### config.mk
export PLATFORM = asap7
export DESIGN_NAME = traffic_safety_monitor
export DESIGN_NICKNAME = d
export VERILOG_FILES = /design/src/rtl/traffic_pkg.sv /design/src/rtl/traffic_rule_check.sv /design/src/rtl/traffic_safety_monitor.sv
export SDC_FILE = /design/constraint.sdc
export NUM_CORES = 1
export LEC_CHECK = 0
export ABC_AREA = 1
export BUFFER_PORTS_ARGS = -buffer_cell BUFx4_ASAP7_75t_R
export CAP_MARGIN = 20
export CELL_PAD_IN_SITES_DETAIL_PLACEMENT = 1
export CELL_PAD_IN_SITES_GLOBAL_PLACEMENT = 1
export CORE_MARGIN = 1
export CORE_UTILIZATION = 44
export CORNER = TC
export DETAILED_ROUTE_END_ITERATION = 6
export GPL_TIMING_DRIVEN = 1
export PLACE_DENSITY = 0.85
export SLEW_MARGIN = 20
export SYNTH_ARGS = -nofsm -noshare
export SYNTH_HDL_FRONTEND = slang
export SYNTH_HIERARCHICAL = 1
export SYNTH_MINIMUM_KEEP_SIZE = 0
export SYNTH_SLANG_ARGS = --single-unit
### constraint.sdc
# times in ps, capacitances in fF
create_clock -name clk -period 395 [get_ports clk]
set_input_delay 118.5 -clock clk [delete_from_list [all_inputs] [get_ports clk]]
set_output_delay 118.5 -clock clk [all_outputs]
set_load 1 [all_outputs]
### src/rtl/traffic_pkg.sv
// Shared lamp encodings, monitor states and trip cause codes for the traffic controller.
package traffic_pkg;

    localparam logic [3:0] CAR_RED    = 4'b1000;
    localparam logic [3:0] CAR_YELLOW = 4'b0100;
    localparam logic [3:0] CAR_LEFT   = 4'b0010;
    localparam logic [3:0] CAR_GREEN  = 4'b0001;
    localparam logic [3:0] CAR_NONE   = 4'b0000;

    localparam logic [1:0] WALK_RED   = 2'b10;
    localparam logic [1:0] WALK_GREEN = 2'b01;
    localparam logic [1:0] WALK_NONE  = 2'b00;
    localparam logic [1:0] WALK_BAD   = 2'b11;

    localparam logic [2:0] CAUSE_NONE     = 3'd0;
    localparam logic [2:0] CAUSE_ENCODING = 3'd1;
    localparam logic [2:0] CAUSE_CONFLICT = 3'd2;
    localparam logic [2:0] CAUSE_H_WALK   = 3'd3;
    localparam logic [2:0] CAUSE_V_WALK   = 3'd4;

    typedef enum logic [1:0] {
        ST_IDLE  = 2'd0,
        ST_RUN   = 2'd1,
        ST_FAULT = 2'd2
    } state_t;

    function automatic logic car_legal(input logic [3:0] code);
        return (code == CAR_NONE) || $onehot(code);
    endfunction

    function automatic logic car_moving(input logic [3:0] code);
        return (code == CAR_GREEN) || (code == CAR_LEFT) || (code == CAR_YELLOW);
    endfunction

endpackage

### src/rtl/traffic_rule_check.sv
// Combinational classifier: flags an unsafe lamp combination and reports the
// lowest-numbered cause present in the same cycle.
module traffic_rule_check
    import traffic_pkg::*;
(
    input  logic [3:0] h_car_i,
    input  logic [3:0] v_car_i,
    input  logic [1:0] h_walker_i,
    input  logic [1:0] v_walker_i,
    output logic       viol_o,
    output logic [2:0] cause_o
);

    logic bad_enc;
    logic car_conflict;
    logic h_walk_unsafe;
    logic v_walk_unsafe;

    always_comb begin
        bad_enc = !car_legal(h_car_i) || !car_legal(v_car_i)
               || (h_walker_i == WALK_BAD) || (v_walker_i == WALK_BAD)
               || ((h_car_i == CAR_NONE) != (v_car_i == CAR_NONE));
        car_conflict  = car_moving(h_car_i) && car_moving(v_car_i);
        h_walk_unsafe = (h_walker_i == WALK_GREEN) && (h_car_i != CAR_RED);
        v_walk_unsafe = (v_walker_i == WALK_GREEN) && (v_car_i != CAR_RED);

        viol_o  = 1'b1;
        cause_o = CAUSE_NONE;
        if (bad_enc) begin
            cause_o = CAUSE_ENCODING;
        end else if (car_conflict) begin
            cause_o = CAUSE_CONFLICT;
        end else if (h_walk_unsafe) begin
            cause_o = CAUSE_H_WALK;
        end else if (v_walk_unsafe) begin
            cause_o = CAUSE_V_WALK;
        end else begin
            viol_o = 1'b0;
        end
    end

endmodule

### src/rtl/traffic_safety_monitor.sv
// Registered safety gate between the light sequencer and the lamp drivers:
// passes safe codes with 1-cycle latency, forces RED on violations, and latches a flashing FAULT.
module traffic_safety_monitor
    import traffic_pkg::*;
#(
    parameter int BLINK_HALF    = 8,
    parameter int FAULT_PERSIST = 2
) (
    input  logic       clk,
    input  logic       reset,
    input  logic [3:0] i_h_car,
    input  logic [3:0] i_v_car,
    input  logic [1:0] i_h_walker,
    input  logic [1:0] i_v_walker,
    input  logic       i_fault_clear,
    output logic [3:0] o_h_car_lamp,
    output logic [3:0] o_v_car_lamp,
    output logic [1:0] o_h_walker_lamp,
    output logic [1:0] o_v_walker_lamp,
    output logic       o_fault,
    output logic [2:0] o_fault_code
);

    localparam int BW = (BLINK_HALF > 1) ? $clog2(BLINK_HALF) : 1;
    localparam logic [BW-1:0] BLINK_LAST = BW'(BLINK_HALF - 1);
    localparam logic [3:0]    PERSIST_TRIP = 4'(FAULT_PERSIST);

    state_t        state_q, state_d;
    logic [3:0]    persist_q, persist_d;
    logic [BW-1:0] blink_q, blink_d;
    logic [3:0]    h_car_q, h_car_d, v_car_q, v_car_d;
    logic [1:0]    h_walk_q, h_walk_d, v_walk_q, v_walk_d;
    logic          fault_q, fault_d;
    logic [2:0]    code_q, code_d;

    logic          viol;
    logic [2:0]    cause;
    logic          all_none;

    traffic_rule_check u_rule_check (
        .h_car_i    (i_h_car),
        .v_car_i    (i_v_car),
        .h_walker_i (i_h_walker),
        .v_walker_i (i_v_walker),
        .viol_o     (viol),
        .cause_o    (cause)
    );

    assign all_none = (i_h_car == CAR_NONE) && (i_v_car == CAR_NONE)
                   && (i_h_walker == WALK_NONE) && (i_v_walker == WALK_NONE);

    always_comb begin
        state_d  = state_q;
        blink_d  = blink_q;
        h_car_d  = h_car_q;
        v_car_d  = v_car_q;
        h_walk_d = h_walk_q;
        v_walk_d = v_walk_q;
        fault_d  = fault_q;
        code_d   = code_q;
        if (!viol) begin
            persist_d = 4'd0;
        end else if (persist_q == 4'hF) begin
            persist_d = persist_q;
        end else begin
            persist_d = persist_q + 4'd1;
        end

        case (state_q)
            ST_IDLE: begin
                h_car_d  = CAR_NONE;
                v_car_d  = CAR_NONE;
                h_walk_d = WALK_NONE;
                v_walk_d = WALK_NONE;
                // The first clean cycle is already driven to the lamps, so latency stays 1.
                if (!viol && (i_h_car != CAR_NONE) && (i_v_car != CAR_NONE)) begin
                    state_d  = ST_RUN;
                    h_car_d  = i_h_car;
                    v_car_d  = i_v_car;
                    h_walk_d = i_h_walker;
                    v_walk_d = i_v_walker;
                end
            end
            ST_RUN: begin
                if (viol) begin
                    h_car_d  = CAR_RED;
                    v_car_d  = CAR_RED;
                    h_walk_d = WALK_RED;
                    v_walk_d = WALK_RED;
                    if (persist_d == PERSIST_TRIP) begin
                        state_d = ST_FAULT;
                        fault_d = 1'b1;
                        code_d  = cause;
                        blink_d = '0;
                    end
                end else begin
                    h_car_d  = i_h_car;
                    v_car_d  = i_v_car;
                    h_walk_d = i_h_walker;
                    v_walk_d = i_v_walker;
                    if (all_none) begin
                        state_d = ST_IDLE;
                    end
                end
            end
            ST_FAULT: begin
                h_walk_d = WALK_RED;
                v_walk_d = WALK_RED;
                if (i_fault_clear && all_none) begin
                    state_d  = ST_IDLE;
                    h_car_d  = CAR_NONE;
                    v_car_d  = CAR_NONE;
                    h_walk_d = WALK_NONE;
                    v_walk_d = WALK_NONE;
                    fault_d  = 1'b0;
                    code_d   = CAUSE_NONE;
                    blink_d  = '0;
                end else if (blink_q == BLINK_LAST) begin
                    blink_d = '0;
                    h_car_d = (h_car_q == CAR_RED) ? CAR_NONE : CAR_RED;
                    v_car_d = (h_car_q == CAR_RED) ? CAR_NONE : CAR_RED;
                end else begin
                    blink_d = blink_q + BW'(1);
                end
            end
            default: begin
                state_d = ST_IDLE;
            end
        endcase
    end

    always_ff @(posedge clk) begin
        if (reset) begin
            state_q   <= ST_IDLE;
            persist_q <= 4'd0;
            blink_q   <= '0;
            h_car_q   <= CAR_NONE;
            v_car_q   <= CAR_NONE;
            h_walk_q  <= WALK_NONE;
            v_walk_q  <= WALK_NONE;
            fault_q   <= 1'b0;
            code_q    <= CAUSE_NONE;
        end else begin
            state_q   <= state_d;
            persist_q <= persist_d;
            blink_q   <= blink_d;
            h_car_q   <= h_car_d;
            v_car_q   <= v_car_d;
            h_walk_q  <= h_walk_d;
            v_walk_q  <= v_walk_d;
            fault_q   <= fault_d;
            code_q    <= code_d;
        end
    end

    assign o_h_car_lamp    = h_car_q;
    assign o_v_car_lamp    = v_car_q;
    assign o_h_walker_lamp = h_walk_q;
    assign o_v_walker_lamp = v_walk_q;
    assign o_fault         = fault_q;
    assign o_fault_code    = code_q;

endmodule
==> results.yml, run 1 <==
critical_path:
  endpoint_kind: "flip-flop"
  startpoint: "i_v_car[0]"
  critPathMaxFanout: 5
  critPathKind: "input port to flip-flop"
  reg2reg_depth: 8
  path_delay_family: "simple AND/OR/NAND/NOR gates"
  crit_required_ps: 433
  crit_top_cell: "NOR2x1"
  regToRegEndpoint: "o_h_walker_lamp[0]"
  slowest_stage: "OR3x2"
  cp.arrival_ps: 403
  rr_startpoint: "state_q[1]"
  critPathMaxStageDelay_ps: 41
  cp-start-kind: "input port"
  cp_cell_sequence: "BUFx4 > NOR2x2 > NAND2x2 > NOR2x1 > OR3x2 > NAND3x2 > BUFx3 > NAND2x1 > INVx1 > NOR2x1 > AO21x1 > OAI21x1 > NOR2x1 > NOR2x1"
  cp_num_buf_inv: 3
  regToRegSetupSlack_ps: 110
yosys:
  syn_area_um2: 27.8
  synthTopCellsByArea: "DFFHQNx1, NOR2x1, NAND2x1"
  synthDominantCellAreaShare_pct: 26.3
  synth.distinct_cells: 24
  synth_top_area_cell: "DFFHQNx1"
  ys_seq_elements: 25
  avgSynthCellArea_um2: 0.113
  seq_area_frac_synth_pct: 26.3
  yosysWarningCount: 33
  syn-instance-count: 245
  synthesis.nets: 260
clock_tree:
  clkTransAtPathRegs_ps: 45
  cts_hold_buf: 0
  cts_root_buf: "BUFx2"
  cts_tree: "done"
  clock_latency_ps: 51
  cts_sinks: 25
  post-cts-setup-buffers: 0
  cts_max_level: 1
  clockBufferDepth: 2
  cts_resized: 0
  numCtsBuffers: 3
sta:
  relSlewSlack_pct: 72.1
  min_period_ps: 364
  finalCritPeriodShare_pct: 92.2
  setup_viol: 0
  drv_slew: 0
  fin_worst_skew_ps: 5.11
  worst_pin_slew_ps: 89.3
  fmax_mhz: 2750
  tns_ps: 0
  hold_viol_final: 0
  grt_setup_unrepaired: "no"
global_route:
  grt_max_degree: 15
  grt_pass1_wl_um: 1000
  overflow: 0
  grt_pass1_vias: 2240
  track_usage_pct: 7.91
run:
  cap_violations: 0
final_layout:
  diodes: 0
  drive_gt1_share_pct: 32.7
  multiInputGateArea_um2: 18.1
  seq_area_um2: 7.29
  fillers: 508
  final_cells: 367
  synthToLayoutAreaGrowth_pct: 28.4
  finish.utilization_pct: 57.7
  nets: 325
detailed_routing:
  drtIter0Drc: 11
  m2_length_um: 198
  m3_length_um: 334
  drt_first_pass_iters: 2
  wl_m4_um: 26
  wirelength_um: 582
  route.detailed.drc: 0
  via_per_inst: 5.73
  wl_per_cell_um: 1.59
  vias: 2102
  ant_nets: 0
floorplan:
  initial_utilization_pct: 45.0
  pin_count: 31
  core-area_um2: 61.7
  rows: 29
  die_area_um2: 98.9
  die_y_um: 9.94
  dieWidth_um: 9.94
placed_design:
  portBuffers: 30
  globalplace.congestion: 0.509
  dp.final_hpwl_um: 496
  dp.cells: 363
worst_hold_path:
  hp-class: "flip-flop to flip-flop"
  hold_path_depth: 1
  hold_end: "o_fault"
  min_from: "o_fault"
pwr:
  leakagePower_uw: 0.0341
  p_per_area_nw_per_um2: 4580
  irDropWorstVdd_v: 0.00161
outcome:
  status: "complete, no violations"
## registers in the layout (all words and copies together), names as in the netlist
signal / count
o_h_car_lamp: 4
o_fault: 1
blink_q: 3
o_fault_code: 3
o_h_walker_lamp: 2
o_v_walker_lamp: 2
persist_q: 4
state_q: 2
o_v_car_lamp: 4
## metrics by stage
| step | power (µW) | setup slack (ps) | hold WS (ps) | instance area, µm² |
|---|---|---|---|---|
| floorplan | 107 | 11.8 | 50.3 | 27.8 |
| global placement | 124 | -20.8 | 51.4 | 35.2 |
| detailed placement | 125 | -25.0 | 51.9 | 35.2 |
| CTS | 164 | 32.2 | 50.3 | 35.6 |
| global route | 168 | 19.6 | 53.0 | 35.6 |
| finish | 163 | 30.9 | 50.0 | 35.6 |
## cell usage in the layout, fill, tap and decap left out, types with 6 or more instances in the layout
master and count:
BUFx4 30, OAI21x1 21, INVx2 6, AO21x1 11
NAND3x1 7, AND2x2 7, INVx1 44, NAND2x1 32
NOR2x2 9, BUFx3 31, AOI21x1 20, NOR2x1 34
DFFHQNx1 25
## synthesized netlist by cell type (all sizes together)
master	n
OA21	3
INV	50
DFFHQN	25
AO21	11
AND4	2
OAI21	21
AOI211	3
AND3	5
NAND2	35
AND2	7
NOR3	1
XOR2	1
OA211	1
XNOR2	3
AOI21	20
BUF	2
OR3	4
NAND3	8
NOR2	43
## power breakdown
| group | leakage [µW] | switching [µW] | internal (µW) |
|---|---|---|---|
| Sequential | 0.00549 | 1.47 | 76.7 |
| Combinational | 0.0281 | 23.6 | 19.3 |
| Clock | 0.000512 | 23.5 | 18.5 |
## logic make-up (layout without fill, tap and decap cells)
logic type      after synthesis  in the layout  synth area share [%]
simple gates                105            105                  38.6
compound gates               59             59                  24.1
buf+inv                      52            116                  8.72
flops                        25             25                  26.3
xor+xnor                      4              4                  2.31
## routing by layer
layer	share of wire [%]	global-route usage [%]
M2	34	14.9
M3	57	18.9
M4	4.5	1.08
M5	3.8	2.85
M6	0	0
M7	0	0
## worst max path at each step
stage | endpoint | slack (ps) | cells past startpoint
2_1_floorplan | o_fault_code[1] | 12 | 13
3_3_place_gp | o_v_car_lamp[3] | -21 | 14
3_5_place_dp | o_v_car_lamp[3] | -25 | 14
4_1_cts | o_v_car_lamp[3] | 32 | 14
5_1_grt | o_v_car_lamp[3] | 20 | 14
6_report | o_v_car_lamp[3] | 31 | 14
## cell type report
class / instances / share of cell area, %
sequential: 25 / 20.4
inverter: 50 / 6.38
tap: 58 / 4.74
timing repair buffer: 62 / 16.6
clock buffer: 4 / 1.19
multi-input combinational: 168 / 50.6
(Power assumes the default switching activity.)
==> inputs of run 2 (changes only) <==
--- a/config.mk
+++ b/config.mk
@@ -6,14 +6,15 @@
 export NUM_CORES = 1
 export LEC_CHECK = 0
 export ABC_AREA = 1
-export BUFFER_PORTS_ARGS = -buffer_cell BUFx4_ASAP7_75t_R
 export CAP_MARGIN = 20
 export CELL_PAD_IN_SITES_DETAIL_PLACEMENT = 1
 export CELL_PAD_IN_SITES_GLOBAL_PLACEMENT = 1
 export CORE_MARGIN = 1
-export CORE_UTILIZATION = 44
+export CORE_UTILIZATION = 48
 export CORNER = TC
+export CTS_CLUSTER_SIZE = 12
 export DETAILED_ROUTE_END_ITERATION = 6
+export DONT_BUFFER_PORTS = 1
 export GPL_TIMING_DRIVEN = 1
 export PLACE_DENSITY = 0.85
 export SLEW_MARGIN = 20
==> constraint.sdc (replaced) <==
# times in ps, capacitances in fF
create_clock -name clk -period 395 [get_ports clk]
set_input_delay 118.5 -clock clk [delete_from_list [all_inputs] [get_ports clk]]
set_output_delay 118.5 -clock clk [all_outputs]
set_load 5 [all_outputs]
==> results.yml, run 2 (synthesized netlist as in run 1, its figures left out) <==
clock_tree:
  numCtsBuffers: 3
  cts_sinks: 25
  clock_latency_ps: 50
  clkTransAtPathRegs_ps: 40
  clockBufferDepth: 2
  cts_resized: 0
  cts_hold_buf: 0
  cts_max_level: 1
  cts_root_buf: "BUFx2"
  post-cts-setup-buffers: 0
  cts_tree: "done"
critical_path:
  cp_num_buf_inv: 3
  slowest_stage: "AND4x1"
  cp.arrival_ps: 369
  cp-start-kind: "input port"
  crit_required_ps: 432
  critPathMaxStageDelay_ps: 37
  critPathMaxFanout: 6
  critPathKind: "input port to flip-flop"
  endpoint_kind: "flip-flop"
  path_delay_family: "simple AND/OR/NAND/NOR gates"
  cp_cell_sequence: "NOR2x2 > INVx1 > AOI21x1 > NAND2x1 > OAI21x1 > INVx2 > NAND3x2 > AND4x1 > NAND2x1 > AOI21x1 > BUFx3 > NAND3x1 > OAI21x1"
sta:
  whs_ps: 49.8
  worst_pin_slew_ps: 160
  hold_viol_final: 0
  tns_ps: 0
  drv_slew: 0
  min_period_ps: 332
  fmax_mhz: 3010
  relSlewSlack_pct: 49.9
  finalCritPeriodShare_pct: 84.0
  fin_worst_skew_ps: 4.69
  grt_setup_unrepaired: "no"
  setup_viol: 0
final_layout:
  synthToLayoutAreaGrowth_pct: 7.46
  diodes: 0
  seq_area_um2: 7.29
  layout_common_cells: "INVx1, NOR2x1, NAND2x1"
  multiInputGateArea_um2: 18.1
  nets: 267
  fillers: 420
  final_cells: 305
  drive_gt1_share_pct: 17.1
  finish.utilization_pct: 54.1
  final_common_cell: "INVx1"
placed_design:
  dp.cells: 301
  globalplace.congestion: 0.494
  dp.final_hpwl_um: 414
  portBuffers: 0
detailed_routing:
  drtIter0Drc: 24
  wirelength_um: 480
  drt_first_pass_iters: 2
  route.detailed.drc: 0
  via_per_inst: 6.06
  vias: 1847
  wl_per_cell_um: 1.57
  ant_nets: 0
global_route:
  overflow: 0
  grt_max_degree: 16
  grt_pass1_vias: 1892
  track_usage_pct: 7.15
  grt_pass1_wl_um: 830
pwr:
  p_per_area_nw_per_um2: 4640
  power.internal_uw: 97.6
  p_clk_share_pct: 23.4
  power_frac_comb_pct: 20.1
  seq_power_share_pct: 56.5
  switchingPower_uw: 40.7
  irDropWorstVdd_v: 0.000873
  leakagePower_uw: 0.0247
  switching_share_pct: 29.4
floorplan:
  die_y_um: 9.60
  pin_count: 31
  initial_utilization_pct: 50.4
  die_area_um2: 92.2
  core-area_um2: 55.1
  dieWidth_um: 9.60
  rows: 27
run:
  cap_violations: 0
worst_hold_path:
  hp-class: "flip-flop to flip-flop"
outcome:
  status: "complete, no violations"
[run 2: cell types whose count changed in the layout (fill, tap and decap cells not counted)]
cell / delta
BUFx3: -27
BUFx6f: -1
BUFx2: +1
BUFx4: -30
BUFx10: -1
[run 2: final cells by class]
| class | count | share of cell area (%) |
|---|---|---|
| sequential | 25 | 24.4 |
| clock buffer | 4 | 0.978 |
| multi-input combinational | 168 | 60.5 |
| inverter | 50 | 7.62 |
| tap | 54 | 5.28 |
| timing repair buffer | 4 | 1.17 |
[run 2: metrics by stage]
step	instance area (µm²)	total power, µW	worst slack [ps]
detailed placement	29.5	110	4.88
global route	29.8	143	49.4
CTS	29.8	139	62.6
finish	29.8	138	63.0
floorplan	27.8	108	11.8
global placement	29.5	109	10.1
[run 2: worst paths after layout]
path,depth (start not counted),from,slack (ps),to
worst min register to register,1,o_fault,50,o_fault
worst max-delay path,13,i_h_car[3],63,o_fault_code[1]
worst max register to register,8,state_q[1],115,o_h_car_lamp[1]
worst min-delay path,1,o_fault,50,o_fault
[run 2: metal layers]
layer  global-route usage [%]  wire length, µm
M5                       3.62               31
M6                          0                0
M7                          0                0
M2                       14.3              167
M3                       15.2              246
M4                       1.55               35
[run 2: power groups by stage]
stage | clock [µW] | combinational, µW | sequential (µW)
floorplan | 0 | 26.1 | 81.5
global placement | 0 | 27.6 | 81.7
detailed placement | 0 | 27.9 | 81.7
CTS | 32.8 | 28.0 | 78.2
global route | 34.8 | 29.4 | 78.3
finish | 32.4 | 27.8 | 78.2
==> inputs of run 3 (changes only) <==
==> constraint.sdc (replaced) <==
# times in ps, capacitances in fF
create_clock -name clk -period 350 [get_ports clk]
set_input_delay 105 -clock clk [delete_from_list [all_inputs] [get_ports clk]]
set_output_delay 105 -clock clk [all_outputs]
set_load 5 [all_outputs]
==> results.yml, run 3 (synthesized netlist as in run 1, its figures left out) <==
critical_path:
  cp-start-kind: "input port"
  path_delay_family: "simple AND/OR/NAND/NOR gates"
  cp_num_buf_inv: 2
  critPathKind: "input port to flip-flop"
  slowest_stage: "AO21x2"
  critPathMaxStageDelay_ps: 37
  critPathMaxFanout: 5
  cp_cell_sequence: "NOR2x2 > OAI21x1 > NAND2x1 > OAI21x1 > INVx2 > NAND3x2 > BUFx6f > AOI21x1 > NAND2x1 > AO21x2 > NAND2x1 > NAND2x1 > AOI21x1"
  crit_top_cell: "NAND2x1"
  endpoint_kind: "flip-flop"
  crit_required_ps: 387
  cp.arrival_ps: 346
pwr:
  p_per_area_nw_per_um2: 5930
  power.internal_uw: 139
  switching_share_pct: 26.6
  switchingPower_uw: 50.4
  irDropWorstVdd_v: 0.00193
  finalPower_uw: 190
  seq_power_share_pct: 46.5
  power_frac_comb_pct: 19.1
  p_clk_share_pct: 34.4
  leakagePower_uw: 0.0287
detailed_routing:
  m3_length_um: 278
  ant_nets: 0
  drtIter0Drc: 4
  wirelength_um: 531
  wl_per_cell_um: 1.64
  vias: 1926
  m2_length_um: 185
  wl_m4_um: 36
  drt_first_pass_iters: 2
  via_per_inst: 5.94
  route.detailed.drc: 0
floorplan:
  pin_count: 31
  rows: 27
  core-area_um2: 55.1
  dieWidth_um: 9.60
  die_area_um2: 92.2
  die_y_um: 9.60
  initial_utilization_pct: 50.4
final_layout:
  final_common_cell: "INVx1"
  drive_gt1_share_pct: 24.4
  layout_common_cells: "INVx1, NOR2x1, NAND2x1"
  synthToLayoutAreaGrowth_pct: 15.2
  stdcell_area_um2: 32.0
  nets: 286
  fillers: 440
  diodes: 0
global_route:
  overflow: 0
  track_usage_pct: 7.72
  grt_pass1_vias: 2056
  grt_max_degree: 16
  grt_pass1_wl_um: 893
sta:
  grt_setup_unrepaired: "no"
  worst_pin_slew_ps: 143
  fin_worst_skew_ps: 5.34
  relSlewSlack_pct: 55.4
  setup_viol: 0
  hold_viol_final: 0
  finalCritPeriodShare_pct: 88.2
  fmax_mhz: 3240
  whs_ps: 35.2
  drv_slew: 0
  min_period_ps: 309
clock_tree:
  cts_hold_buf: 0
  post-cts-setup-buffers: 0
  numCtsBuffers: 3
  clockBufferDepth: 2
  cts_sinks: 25
  cts_tree: "done"
  clock_latency_ps: 52
  clkTransAtPathRegs_ps: 48
  cts_root_buf: "BUFx2"
  cts_resized: 0
  cts_max_level: 1
placed_design:
  portBuffers: 0
  place_area_um2: 31.3
  dp.final_hpwl_um: 469
  globalplace.congestion: 0.497
outcome:
  status: "complete, no violations"
worst_hold_path:
  hp-class: "input port to flip-flop"
run:
  cap_violations: 0
-- run 3: power groups by stage --
stage	Combinational (µW)	Clock, µW	Sequential [µW]
2_1_floorplan	29.6	0	92.0
3_3_place_gp	35.7	0	92.2
3_5_place_dp	36.4	0	92.2
4_1_cts	36.5	65.4	88.2
5_1_grt	37.9	67.6	88.4
6_report	36.2	65.2	88.2
-- run 3: metrics by stage --
step	setup WS, ps	setup TNS, ps	std cells	util [%]
after floorplan	-17.9	-91.8	245	-
after global placement	-13.7	-102	320	56.8
after detailed placement	-18.9	-185	320	56.8
after CTS	39.2	0	324	58.0
after global routing	29.6	0	324	58.0
final	41.2	0	324	58.0
-- run 3: path summary, 6_finish.rpt --
path                         from                  to  slack, ps  cells past startpoint
setup / recovery       i_h_car[0]  o_v_walker_lamp[0]         41                     13
hold / removal              reset          blink_q[2]         35                      1
setup reg to reg       state_q[1]  o_v_walker_lamp[0]         72                      8
hold reg to reg   o_fault_code[1]     o_fault_code[1]         51                      1
-- run 3: worst register-to-register path: cells and delay by family (launching register included) --
kind,cells,stage delay [ps]
AO/OA/AOI/OAI,2,50
buffers and inverters,1,20
AND/OR/NAND/NOR,5,114
flip-flops,1,80
-- run 3: per-layer routing --
layer | up-vias | share of wire (%) | track usage (%)
M2 | 1022 | 35 | 13.9
M6 | 0 | 0 | 0
M5 | 0 | 5.8 | 3.14
M3 | 65 | 52 | 17.8
M1 | 816 | - | -
M7 | - | 0 | 0
M4 | 23 | 6.8 | 2.33
-- run 3: layout make-up --
cell class,count,area [µm²],share of cell area (%)
Inverter,50,2.32,7.25
Multi-Input combinational cell,168,18.1,56.5
Sequential cell,25,7.29,22.8
Timing Repair Buffer,23,2.07,6.48
Tap cell,54,1.57,4.92
Clock buffer,4,0.656,2.05
